--- src/rtl/neopixel_strand_decoder.sv ---
// Receive-side NeoPixel decoder: classifies high pulses on the synchronised line
// as 0/1 bits, assembles 24-bit GRB words and flags frame end, bad pulses and overflow.
module neopixel_strand_decoder #(
    parameter int NUM_PIXELS   = 5,
    parameter int IDX_W        = 3,
    parameter int T_BIT_THRESH = 26,
    parameter int T_HIGH_MIN   = 8,
    parameter int T_HIGH_MAX   = 50,
    parameter int T_LATCH      = 2500
) (
    input  logic             clock,
    input  logic             reset_n,
    input  logic             neo_data,
    output logic             pixel_valid,
    output logic [IDX_W-1:0] pixel_index,
    output logic [7:0]       green,
    output logic [7:0]       red,
    output logic [7:0]       blue,
    output logic             frame_done,
    output logic             pulse_error,
    output logic             overflow,
    output logic             busy
);

    localparam int HC_W = $clog2(T_HIGH_MAX + 2);
    localparam int LC_W = 12;
    localparam int PC_W = $clog2(NUM_PIXELS + 1);

    localparam logic [HC_W-1:0] HC_MIN = HC_W'(T_HIGH_MIN);
    localparam logic [HC_W-1:0] HC_MAX = HC_W'(T_HIGH_MAX);
    localparam logic [HC_W-1:0] HC_THR = HC_W'(T_BIT_THRESH);
    localparam logic [HC_W-1:0] HC_SAT = HC_W'(T_HIGH_MAX + 1);
    localparam logic [LC_W-1:0] LC_END = LC_W'(T_LATCH - 1);
    localparam logic [LC_W-1:0] LC_SAT = LC_W'(T_LATCH);
    localparam logic [PC_W-1:0] PC_MAX = PC_W'(NUM_PIXELS);

    typedef enum logic [1:0] {SYNC, IDLE, HIGH, LOW} state_t;

    state_t            state_q, state_d;
    logic              sync1_q, sync2_q, line_prev_q;
    logic [HC_W-1:0]   high_cnt_q, high_cnt_d;
    logic [LC_W-1:0]   low_cnt_q, low_cnt_d;
    logic [4:0]        bit_cnt_q, bit_cnt_d;
    logic [23:0]       word_q, word_d;
    logic [PC_W-1:0]   pix_cnt_q, pix_cnt_d;
    logic              busy_q, busy_d;
    logic              valid_q, valid_d;
    logic              done_q, done_d;
    logic              err_q, err_d;
    logic              ovf_q, ovf_d;
    logic [IDX_W-1:0]  index_q, index_d;
    logic [7:0]        green_q, green_d;
    logic [7:0]        red_q, red_d;
    logic [7:0]        blue_q, blue_d;

    logic              line;
    logic              rise;
    logic              fall;
    logic [23:0]       shifted;

    assign line = sync2_q;
    assign rise = line & ~line_prev_q;
    assign fall = ~line & line_prev_q;
    // First received bit ends up in word[0] after 24 right shifts.
    assign shifted = {(high_cnt_q > HC_THR), word_q[23:1]};

    always_ff @(posedge clock or negedge reset_n) begin
        if (!reset_n) begin
            state_q     <= SYNC;
            sync1_q     <= 1'b0;
            sync2_q     <= 1'b0;
            line_prev_q <= 1'b0;
            high_cnt_q  <= '0;
            low_cnt_q   <= '0;
            bit_cnt_q   <= '0;
            word_q      <= '0;
            pix_cnt_q   <= '0;
            busy_q      <= 1'b0;
            valid_q     <= 1'b0;
            done_q      <= 1'b0;
            err_q       <= 1'b0;
            ovf_q       <= 1'b0;
            index_q     <= '0;
            green_q     <= '0;
            red_q       <= '0;
            blue_q      <= '0;
        end else begin
            state_q     <= state_d;
            sync1_q     <= neo_data;
            sync2_q     <= sync1_q;
            line_prev_q <= sync2_q;
            high_cnt_q  <= high_cnt_d;
            low_cnt_q   <= low_cnt_d;
            bit_cnt_q   <= bit_cnt_d;
            word_q      <= word_d;
            pix_cnt_q   <= pix_cnt_d;
            busy_q      <= busy_d;
            valid_q     <= valid_d;
            done_q      <= done_d;
            err_q       <= err_d;
            ovf_q       <= ovf_d;
            index_q     <= index_d;
            green_q     <= green_d;
            red_q       <= red_d;
            blue_q      <= blue_d;
        end
    end

    always_comb begin
        state_d    = state_q;
        high_cnt_d = high_cnt_q;
        low_cnt_d  = low_cnt_q;
        bit_cnt_d  = bit_cnt_q;
        word_d     = word_q;
        pix_cnt_d  = pix_cnt_q;
        busy_d     = busy_q;
        valid_d    = 1'b0;
        done_d     = 1'b0;
        err_d      = 1'b0;
        ovf_d      = 1'b0;
        index_d    = index_q;
        green_d    = green_q;
        red_d      = red_q;
        blue_d     = blue_q;

        unique case (state_q)
            SYNC: begin
                if (line) begin
                    low_cnt_d = '0;
                end else if (low_cnt_q >= LC_END) begin
                    low_cnt_d = '0;
                    state_d   = IDLE;
                end else begin
                    low_cnt_d = low_cnt_q + LC_W'(1);
                end
            end

            IDLE: begin
                if (rise) begin
                    state_d    = HIGH;
                    high_cnt_d = HC_W'(1);
                    busy_d     = 1'b1;
                end
            end

            HIGH: begin
                if (fall) begin
                    if (high_cnt_q < HC_MIN || high_cnt_q > HC_MAX) begin
                        err_d     = 1'b1;
                        busy_d    = 1'b0;
                        bit_cnt_d = '0;
                        word_d    = '0;
                        pix_cnt_d = '0;
                        low_cnt_d = LC_W'(1);
                        state_d   = SYNC;
                    end else begin
                        word_d    = shifted;
                        low_cnt_d = LC_W'(1);
                        state_d   = LOW;
                        if (bit_cnt_q == 5'd23) begin
                            bit_cnt_d = '0;
                            if (pix_cnt_q < PC_MAX) begin
                                valid_d   = 1'b1;
                                index_d   = IDX_W'(pix_cnt_q);
                                green_d   = shifted[23:16];
                                red_d     = shifted[15:8];
                                blue_d    = shifted[7:0];
                                pix_cnt_d = pix_cnt_q + PC_W'(1);
                            end else begin
                                ovf_d = 1'b1;
                            end
                        end else begin
                            bit_cnt_d = bit_cnt_q + 5'd1;
                        end
                    end
                end else if (high_cnt_q != HC_SAT) begin
                    high_cnt_d = high_cnt_q + HC_W'(1);
                end
            end

            LOW: begin
                if (rise) begin
                    state_d    = HIGH;
                    high_cnt_d = HC_W'(1);
                end else if (low_cnt_q >= LC_END) begin
                    // Latch gap: a partially filled word is reported and dropped.
                    done_d    = 1'b1;
                    busy_d    = 1'b0;
                    pix_cnt_d = '0;
                    low_cnt_d = LC_SAT;
                    state_d   = IDLE;
                    if (bit_cnt_q != 5'd0) begin
                        err_d     = 1'b1;
                        bit_cnt_d = '0;
                        word_d    = '0;
                    end
                end else begin
                    low_cnt_d = low_cnt_q + LC_W'(1);
                end
            end

            default: state_d = SYNC;
        endcase
    end

    assign pixel_valid = valid_q;
    assign pixel_index = index_q;
    assign green       = green_q;
    assign red         = red_q;
    assign blue        = blue_q;
    assign frame_done  = done_q;
    assign pulse_error = err_q;
    assign overflow    = ovf_q;
    assign busy        = busy_q;

endmodule

--- config.mk ---
export PLATFORM = asap7
export DESIGN_NAME = neopixel_strand_decoder
export DESIGN_NICKNAME = d
export VERILOG_FILES = /design/src/rtl/neopixel_strand_decoder.sv
export SDC_FILE = /design/constraint.sdc
export NUM_CORES = 1
export LEC_CHECK = 0
export ABC_AREA = 1
export BUFFER_PORTS_ARGS = -buffer_cell BUFx4_ASAP7_75t_R
export CELL_PAD_IN_SITES_DETAIL_PLACEMENT = 0
export CELL_PAD_IN_SITES_GLOBAL_PLACEMENT = 2
export CORE_MARGIN = 1
export CORE_UTILIZATION = 42
export CORNER = WC
export CTS_CLUSTER_DIAMETER = 20
export CTS_CLUSTER_SIZE = 14
export DETAILED_ROUTE_END_ITERATION = 8
export GPL_ROUTABILITY_DRIVEN = 0
export GPL_TIMING_DRIVEN = 0
export PLACE_DENSITY = 0.8
export SYNTH_ARGS = -nofsm -noshare
export SYNTH_HDL_FRONTEND = slang
export SYNTH_SLANG_ARGS = --single-unit
--- constraint.sdc ---
# times in ps, capacitances in fF
create_clock -name clock -period 495 [get_ports clock]
set_input_delay 99 -clock clock [delete_from_list [all_inputs] [get_ports clock]]
set_output_delay 99 -clock clock [all_outputs]
set_load 2 [all_outputs]
==> results.sh, run 1 <==
export IMPL_fin_util_pct=52.1
export IMPL_grtUsageTotal_pct=6.73
export IMPL_antenna_cells=0
export IMPL_synth_top_cell_area_share_pct=50.0
export IMPL_postRouteAntennaNets=0
export IMPL_tightest_slew_ps=139
export IMPL_stdcell_area_um2=78.6
export IMPL_grt_max_degree=87
export IMPL_hold_end="sync1_q"
export IMPL_worstPathRequired_ps=559
export IMPL_ys_seq_area_share_pct=50.0
export IMPL_path_clk_slew_ps=38
export IMPL_worst_slack_ps=15.1
export IMPL_die_y_um=14.5
export IMPL_grt_pass1_vias=3780
export IMPL_nets=588
export IMPL_vias=4123
export IMPL_synth_xor_area_share_pct=1.97
export IMPL_drt_pre_antenna_iters=3
export IMPL_hold_viol=0
export IMPL_syn_cell_area_um2=65.2
export IMPL_portBuffers=34
export IMPL_ys_types=34
export IMPL_dp_slack_ps=-13.5
export IMPL_fp_row_count=45
export IMPL_status="finished, final reports clean"
export IMPL_fillers=832
export IMPL_p_leak_nw=924
export IMPL_synth_comb_area_leader="compound AO/OA/AOI/OAI gates"
export IMPL_worstSetupEndpointType="register"
export IMPL_post_drt_via_cell_ratio=6.07
export IMPL_yosysMostFrequentCell="DFFASRHQNx1"
export IMPL_clock_fmax_mhz=2080
export IMPL_drive_gt1_share_pct=20.9
export IMPL_synth_area_leaders="DFFASRHQNx1, NOR2x1, OAI22x1"
export IMPL_final_max_slew_viol_count=0
export IMPL_wirelength_um=1090
export IMPL_initial_core_util_pct=43.2
export IMPL_synth_seq_cells=86
export IMPL_worst_r2r_path_depth=8
export IMPL_max_cap_viol_count=0
export IMPL_hold_path_class="in2reg"
export IMPL_rr_startpoint="high_cnt_q[3]"
export IMPL_drc=0
export IMPL_hold_depth=1
export IMPL_cts_buffer_depth=2
export IMPL_ys_warnings_count=1
export IMPL_cts_buffers_inserted=9
export IMPL_power_density_nw_per_um2=2680
export IMPL_skew_ps=7.02
export IMPL_slew_headroom_pct=56.5
export IMPL_synthSimpleGateAreaFrac_pct=19.7
export IMPL_core_um2=151
export IMPL_synth_top_area_cell="DFFASRHQNx1"
export IMPL_rrSetupSlack_ps=15
export IMPL_grt_first_pass_wirelength_um=1820
export IMPL_clock_sinks=86
export IMPL_syn_inst=440
export IMPL_finalSetupViolations=0
export IMPL_critical_path_max_fanout=10
export IMPL_start_kind="register"
export IMPL_io_pins=35
export IMPL_cts_tree="done"
export IMPL_drt_iter0_drc=63
export IMPL_cp_arrival_ps=544
export IMPL_clock_latency_ps=94
export IMPL_timing_rr_end="pixel_index[0]"
export IMPL_overflow=0
export IMPL_synth_compound_area_share_pct=20.3
export IMPL_peakVddDrop_v=0.00119
export IMPL_hold_start="neo_data"
export IMPL_htreeDepth=3
export IMPL_die_area_um2=209
export IMPL_min_period_ps=480
export IMPL_root_buffer="BUFx4"
export IMPL_synth_ff_type="DFFASRHQNx1"
export IMPL_async_flop_share_pct=100
export IMPL_ys_top_cells_by_count="DFFASRHQNx1, INVx1, NOR2x1"
export IMPL_syn_avg_cell_area_um2=0.148
export IMPL_dpl_instance_area_um2=75.0
export IMPL_areaGrowthSynthToFinish_pct=20.7
export IMPL_rsz0062_at_grt="false"
export IMPL_synthAdderAreaFrac_pct=0
export IMPL_dp_hpwl_um=784
export IMPL_wl_per_cell_um=1.60
export IMPL_fin_total_pwr_uw=211
export IMPL_fin_crit_sh_pct=97.0
export IMPL_path_class="reg2reg"
export IMPL_die_w_um=14.5
==> stage by stage <==
stage | std cells | TNS, ps | hold slack (ps)
3_3_place_gp | 649 | -261 | 68.7
5_1_grt | 679 | 0 | 0.961
3_5_place_dp | 649 | -269 | 69.9
2_1_floorplan | 525 | 0 | 67.2
6_report | 679 | 0 | 12.5
4_1_cts | 668 | 0 | 8.43
==> state kept, by name, summed over array words and instances, names as in the netlist <==
register,cells
word_q,23
low_cnt_q,12
blue,8
green,8
red,8
high_cnt_q,6
bit_cnt_q,5
pix_cnt_q,3
pixel_index,3
state_q,2
busy,1
frame_done,1
line,1
line_prev_q,1
overflow,1
pixel_valid,1
pulse_error,1
sync1_q,1
==> kinds of logic (layout without fill, tap and decap cells) <==
family | Yosys count | count (layout)
xor gates and xnor gates | 8 | 8
other | 1 | 86
DFF | 86 | 86
and+or+nand+nor | 138 | 138
AOI/OAI and AO/OA | 117 | 117
buffers and inverters | 90 | 154
==> power by group <==
part / leakage, nW / internal (mW) / total (mW) / switching [mW]
clock network: 35.0 / 0.0557 / 0.108 / 0.0523
logic: 732 / 0.00307 / 0.0132 / 0.00941
registers: 157 / 0.0888 / 0.0896 / 0.000632
==> layer usage <==
layer | up-vias | track usage [%] | wire length [um]
M7 | - | 0 | 0
M2 | 2354 | 15.6 | 466
M6 | 0 | 0 | 0
M5 | 0 | 2.46 | 29
M3 | 129 | 13.3 | 539
M4 | 32 | 1.64 | 51
M1 | 1608 | - | -
==> placed cells by master, fill, tap and decap left out, types with 2 or more instances in the layout <==
cell | netlist | layout
AND2x2 | 13 | 13
AND3x1 | 5 | 5
AO21x1 | 39 | 39
AOI211x1 | 2 | 2
AOI21x1 | 11 | 11
BUFx10 | 0 | 2
BUFx12f | 2 | 2
BUFx16f | 0 | 2
BUFx2 | 3 | 14
BUFx3 | 4 | 6
BUFx4 | 0 | 43
BUFx4f | 2 | 2
BUFx6f | 2 | 2
BUFx8 | 0 | 3
DFFASRHQNx1 | 86 | 86
INVx1 | 72 | 71
INVx2 | 3 | 4
INVx4 | 2 | 2
NAND2x1 | 33 | 33
NAND2x2 | 3 | 3
NAND3x1 | 3 | 3
NOR2x1 | 61 | 60
OA21x2 | 9 | 9
OAI21x1 | 29 | 29
OAI22x1 | 25 | 25
OR2x2 | 2 | 2
OR3x1 | 12 | 12
TIEHIx1 | 1 | 86
XOR2x2 | 7 | 7
==> critical path, cell delays in order, from the launching register on <==
cell         delay [ps]
DFFASRHQNx1         126
INVx1                44
OR3x1                45
NAND2x1              34
OR3x1                51
BUFx3                47
BUFx3                52
NOR2x1               21
AO21x1               26
==> cell type report <==
| type | count | area [um2] | share of cell area, % |
|---|---|---|---|
| clock inverter | 1 | 0.102 | 0.130 |
| buffer | 13 | 1.62 | 2.06 |
| tap | 90 | 2.62 | 3.34 |
| tie | 86 | 3.76 | 4.78 |
| clock buffer | 14 | 1.85 | 2.36 |
| timing repair buffer | 49 | 5.09 | 6.47 |
| multi-input combinational | 263 | 27.5 | 34.9 |
| sequential | 86 | 32.6 | 41.5 |
| inverter | 77 | 3.51 | 4.47 |
==> how the worst max path moves through the flow <==
stage / startpoint / to / slack [ps] / depth (start not counted)
2_1_floorplan: state_q[1] / word_q[10] / 21 / 10
3_3_place_gp: state_q[1] / word_q[20] / -13 / 10
3_5_place_dp: state_q[1] / word_q[19] / -14 / 10
4_1_cts: state_q[1] / word_q[16] / 4 / 10
5_1_grt: high_cnt_q[3] / red[4] / 1 / 7
6_report: high_cnt_q[3] / pixel_index[0] / 15 / 8
==> what timing repair did <==
action	4_1_cts	5_1_grt
pin swaps	0	1
gates resized for setup	0	2
hold buffers	0	0
cloned	0	0
setup endpoints to repair	26	52
setup buffers	4	9
(Power assumes the default switching activity.)
==> run 2: changes to the inputs <==
==> constraint.sdc (replaced) <==
# times in ps, capacitances in fF
create_clock -name clock -period 516 [get_ports clock]
set_input_delay 103.2 -clock clock [delete_from_list [all_inputs] [get_ports clock]]
set_output_delay 103.2 -clock clock [all_outputs]
set_load 2 [all_outputs]
==> results.sh, run 2 (same netlist as run 1, synthesis figures left out) <==
export IMPL_hold_depth=1
export IMPL_htreeDepth=3
export IMPL_clock_sinks=86
export IMPL_fillers=838
export IMPL_grt_max_degree=87
export IMPL_start_kind="register"
export IMPL_critPathLaunch="state_q[0]"
export IMPL_io_pins=35
export IMPL_die_y_um=14.5
export IMPL_slew_headroom_pct=61.1
export IMPL_final_max_slew_viol_count=0
export IMPL_portBuffers=34
export IMPL_worstPathRequired_ps=580
export IMPL_path_clk_slew_ps=38
export IMPL_cp_arrival_ps=549
export IMPL_drt_iter0_drc=62
export IMPL_final_cell_mix="DFFASRHQNx1, TIEHIx1, INVx1"
export IMPL_worstSetupEndpointType="register"
export IMPL_areaGrowthSynthToFinish_pct=19.6
export IMPL_rrSetupSlack_ps=31
export IMPL_clock_fmax_mhz=2060
export IMPL_overflow=0
export IMPL_finalSetupViolations=0
export IMPL_regArea_um2=32.6
export IMPL_tightest_slew_ps=125
export IMPL_m4_length_um=44
export IMPL_cts_tree="done"
export IMPL_rsz0062_at_grt="false"
export IMPL_fp_row_count=45
export IMPL_cts_hold_buffers=0
export IMPL_drc=0
export IMPL_cts_buffer_depth=2
export IMPL_die_w_um=14.5
export IMPL_rr_startpoint="state_q[0]"
export IMPL_dp_hpwl_um=784
export IMPL_finalNonFillerCells=670
export IMPL_cts_buffers_inserted=9
export IMPL_peakVddDrop_v=0.00114
export IMPL_placed_cells=649
export IMPL_initial_core_util_pct=43.2
export IMPL_grt_pass1_vias=3752
export IMPL_largest_register="word_q"
export IMPL_tns_ps=0
export IMPL_critical_path_max_fanout=9
export IMPL_fin_crit_sh_pct=94.0
export IMPL_post_drt_via_cell_ratio=6.02
export IMPL_worst_r2r_path_depth=6
export IMPL_wl_m3_um=532
export IMPL_die_area_um2=209
export IMPL_timing_rr_end="low_cnt_q[3]"
export IMPL_antenna_cells=0
export IMPL_hold_end="sync1_q"
export IMPL_fin_total_pwr_uw=202
export IMPL_skew_ps=7.35
export IMPL_path_class="reg2reg"
export IMPL_power_density_nw_per_um2=2600
export IMPL_root_buffer="BUFx4"
export IMPL_wl_per_cell_um=1.61
export IMPL_hold_path_class="in2reg"
export IMPL_drt_pre_antenna_iters=3
export IMPL_grtUsageTotal_pct=6.69
export IMPL_clock_latency_ps=94
export IMPL_core_um2=151
export IMPL_p_leak_nw=908
export IMPL_status="finished, final reports clean"
export IMPL_min_period_ps=485
export IMPL_wl_m2_um=470
export IMPL_cts_resized=0
export IMPL_grt_first_pass_wirelength_um=1810
export IMPL_nets=579
export IMPL_max_cap_viol_count=0
export IMPL_hold_start="neo_data"
export IMPL_postRouteAntennaNets=0
export IMPL_multiInputGateArea_um2=27.4
export IMPL_wirelength_um=1080
export IMPL_largest_register_ffs=23
export IMPL_dpl_instance_area_um2=75.0
export IMPL_stdcell_area_um2=77.9
export IMPL_vias=4035
export IMPL_layout_top_registers="word_q (23), low_cnt_q (12)"
export IMPL_hold_viol=0
export IMPL_drive_gt1_share_pct=19.3
==> run 2: where the power goes <==
group,internal [mW],switching (mW)
sequential,0.0852,0.000599
combinational,0.00295,0.00902
clock,0.0535,0.0503
total,0.142,0.0599
==> run 2: metrics by stage <==
stage | util (%) | worst slack, ps | hold WS (ps)
3_5_place_dp | 49.7 | 7.49 | 69.9
2_1_floorplan | - | 42.3 | 67.2
6_report | 51.7 | 31.1 | 16.6
4_1_cts | 51.0 | 1.00 | 12.6
5_1_grt | 51.7 | 6.19 | 5.16
3_3_place_gp | 49.7 | 8.04 | 68.7
==> run 2: worst max path at each step <==
stage,cells past startpoint,to
3_5_place_dp,10,word_q[19]
6_report,6,low_cnt_q[3]
2_1_floorplan,10,word_q[10]
5_1_grt,6,low_cnt_q[3]
4_1_cts,10,word_q[16]
3_3_place_gp,10,word_q[20]
==> run 2: cell type report <==
type / instances / share of cell area, %
inverters: 77 / 4.49
well taps: 90 / 3.37
plain buffers: 13 / 2.08
clock inverters: 1 / 0.131
repair buffers: 40 / 5.76
multi-input cells: 263 / 35.1
clock buffers: 14 / 2.38
flip-flops and latches: 86 / 41.8
tie cells: 86 / 4.83
==> run 2: repair_timing <==
item | CTS | global route
setup buffers | 0 | 4
endpoints found under the setup margin | 0 | 26
endpoints found under the hold margin | 0 | 0
==> run 2: routing by layer <==
metal  part of all wire (%)  global-route usage [%]
M5                      2.7                    2.46
M4                      4.1                    1.64
M6                        0                       0
M2                       44                    15.5
M7                        0                       0
M3                       49                    13.2
==> run 2: worst max-delay path: stages, from the launching register on <==
cell and delay [ps]:
DFFASRHQNx1 123, BUFx6f 44, NOR2x1 63, INVx1 69, NOR2x1 69, NOR3x2 59
NOR2x1 25
==> run 3: changes to the inputs <==
--- a/config.mk
+++ b/config.mk
@@ -6,7 +6,7 @@
 export NUM_CORES = 1
 export LEC_CHECK = 0
 export ABC_AREA = 1
-export BUFFER_PORTS_ARGS = -buffer_cell BUFx4_ASAP7_75t_R
+export BUFFER_PORTS_ARGS = -buffer_cell BUFx2_ASAP7_75t_R
 export CELL_PAD_IN_SITES_DETAIL_PLACEMENT = 0
 export CELL_PAD_IN_SITES_GLOBAL_PLACEMENT = 2
 export CORE_MARGIN = 1
==> constraint.sdc (replaced) <==
# times in ps, capacitances in fF
create_clock -name clock -period 516 [get_ports clock]
set_input_delay 77.4 -clock clock [delete_from_list [all_inputs] [get_ports clock]]
set_output_delay 77.4 -clock clock [all_outputs]
set_load 2 [all_outputs]
==> results.sh, run 3 (same netlist as run 1, synthesis figures left out) <==
export IMPL_min_period_ps=494
export IMPL_final_cell_mix="DFFASRHQNx1, TIEHIx1, INVx1"
export IMPL_layout_top_registers="word_q (23), low_cnt_q (12)"
export IMPL_power_density_nw_per_um2=2620
export IMPL_wl_m3_um=544
export IMPL_cts_tree="done"
export IMPL_top_layer_used="M5"
export IMPL_m4_length_um=50
export IMPL_path_class="reg2reg"
export IMPL_io_pins=35
export IMPL_postRouteAntennaNets=0
export IMPL_wl_per_cell_um=1.63
export IMPL_clock_sinks=86
export IMPL_clock_latency_ps=96
export IMPL_worstSetupEndpointType="register"
export IMPL_overflow=0
export IMPL_grt_pass1_vias=3764
export IMPL_drt_pre_antenna_iters=5
export IMPL_rsz0062_at_grt="false"
export IMPL_p_leak_nw=849
export IMPL_grt_max_degree=36
export IMPL_worst_r2r_path_depth=10
export IMPL_portBuffers=34
export IMPL_status="finished, final reports clean"
export IMPL_max_cap_viol_count=0
export IMPL_path_clk_slew_ps=43
export IMPL_die_area_um2=209
export IMPL_largest_register="word_q"
export IMPL_hold_viol=0
export IMPL_root_buffer="BUFx4"
export IMPL_vias=4119
export IMPL_nets=583
export IMPL_start_kind="register"
export IMPL_htreeDepth=3
export IMPL_dp_hpwl_um=817
export IMPL_areaGrowthSynthToFinish_pct=18.6
export IMPL_hold_path_class="in2async"
export IMPL_drive_gt1_share_pct=20.0
export IMPL_initial_core_util_pct=43.2
export IMPL_drc=0
export IMPL_timing_rr_end="word_q[17]"
export IMPL_die_w_um=14.5
export IMPL_wirelength_um=1100
export IMPL_tightest_slew_ps=124
export IMPL_grtUsageTotal_pct=6.64
export IMPL_finalSetupViolations=0
export IMPL_wl_m2_um=479
export IMPL_final_max_slew_viol_count=0
export IMPL_drt_iter0_drc=62
export IMPL_cts_buffer_depth=2
export IMPL_cp_arrival_ps=555
export IMPL_worstPathRequired_ps=577
export IMPL_rr_startpoint="state_q[1]"
export IMPL_rrSetupSlack_ps=22
export IMPL_grt_first_pass_wirelength_um=1800
export IMPL_cts_resized=0
export IMPL_fin_crit_sh_pct=95.8
export IMPL_tns_ps=0
export IMPL_cts_buffers_inserted=9
export IMPL_skew_ps=7.47
export IMPL_peakVddDrop_v=0.000924
export IMPL_clock_fmax_mhz=2020
export IMPL_post_drt_via_cell_ratio=6.10
export IMPL_slew_headroom_pct=61.2
export IMPL_die_y_um=14.5
export IMPL_fin_total_pwr_uw=203
export IMPL_fp_row_count=45
export IMPL_antenna_cells=0
export IMPL_largest_register_ffs=23
export IMPL_core_um2=151
export IMPL_critical_path_max_fanout=10
==> run 3: changes by cell type in the layout (fill, tap and decap cells not counted) <==
| cell | change |
|---|---|
| BUFx2 | +37 |
| BUFx4 | -33 |
| BUFx8 | -2 |
| INVx4 | +1 |
| INVx5 | -1 |
| INVx6 | +3 |
==> run 3: routing by layer <==
layer,GRT usage [%],up-vias
M7,0,-
M3,13.0,135
M1,-,1599
M5,2.44,0
M4,1.49,26
M6,0,0
M2,15.6,2359
==> run 3: where the power goes <==
part | internal (mW) | total, mW | switching (mW) | leakage, nW
combinational | 0.00311 | 0.0129 | 0.00911 | 658
sequential | 0.0851 | 0.0858 | 0.000597 | 157
clock | 0.0468 | 0.104 | 0.0572 | 34.4
total | 0.135 | 0.203 | 0.0669 | 849
==> run 3: worst max-delay path: stages (launching register included) <==
cell	delay (ps)
DFFASRHQNx1	122
INVx4	27
NAND2x2	42
INVx4	26
AND3x2	32
BUFx6f	31
AOI21x1	44
AOI21x1	30
BUFx6f	46
BUFx12f	35
OAI22x1	21
==> run 3: worst max-delay path by stage <==
stage	start	to	slack, ps	cells past startpoint
2_1_floorplan	state_q[1]	word_q[10]	42	10
3_3_place_gp	state_q[1]	word_q[20]	9	10
3_5_place_dp	state_q[1]	word_q[12]	7	10
4_1_cts	state_q[0]	word_q[12]	6	9
5_1_grt	state_q[1]	low_cnt_q[3]	4	6
6_report	state_q[1]	word_q[17]	22	10
==> run 3: through the flow <==
step	cells	util, %	setup WS [ps]	hold WS, ps	area [um2]
CTS	673	51.1	6.02	4.75	77.0
detailed placement	651	49.5	7.04	70.4	74.6
finish	675	51.2	21.7	7.59	77.3
global route	675	51.2	4.19	1.62	77.3
floorplan	525	-	42.3	49.2	68.9
global placement	649	49.0	8.82	69.2	74.0
==> run 3: cell type report <==
class / instances / area (um2)
Inverter: 77 / 3.50
Fill cell: 841 / 73.6
Tie cell: 86 / 3.76
Multi-Input combinational cell: 263 / 27.4
Clock buffer: 12 / 1.50
Tap cell: 90 / 2.62
Buffer: 13 / 1.62
Timing Repair Buffer: 44 / 3.82
Clock inverter: 4 / 0.437
Sequential cell: 86 / 32.6
==> run 3: what timing repair did <==
item                                    4_1_cts  5_1_grt
hold endpoints to repair                     18        0
pin swaps                                     0        0
hold buffers                                  3        0
endpoints found under the setup margin        5       19
setup buffers                                 3        2
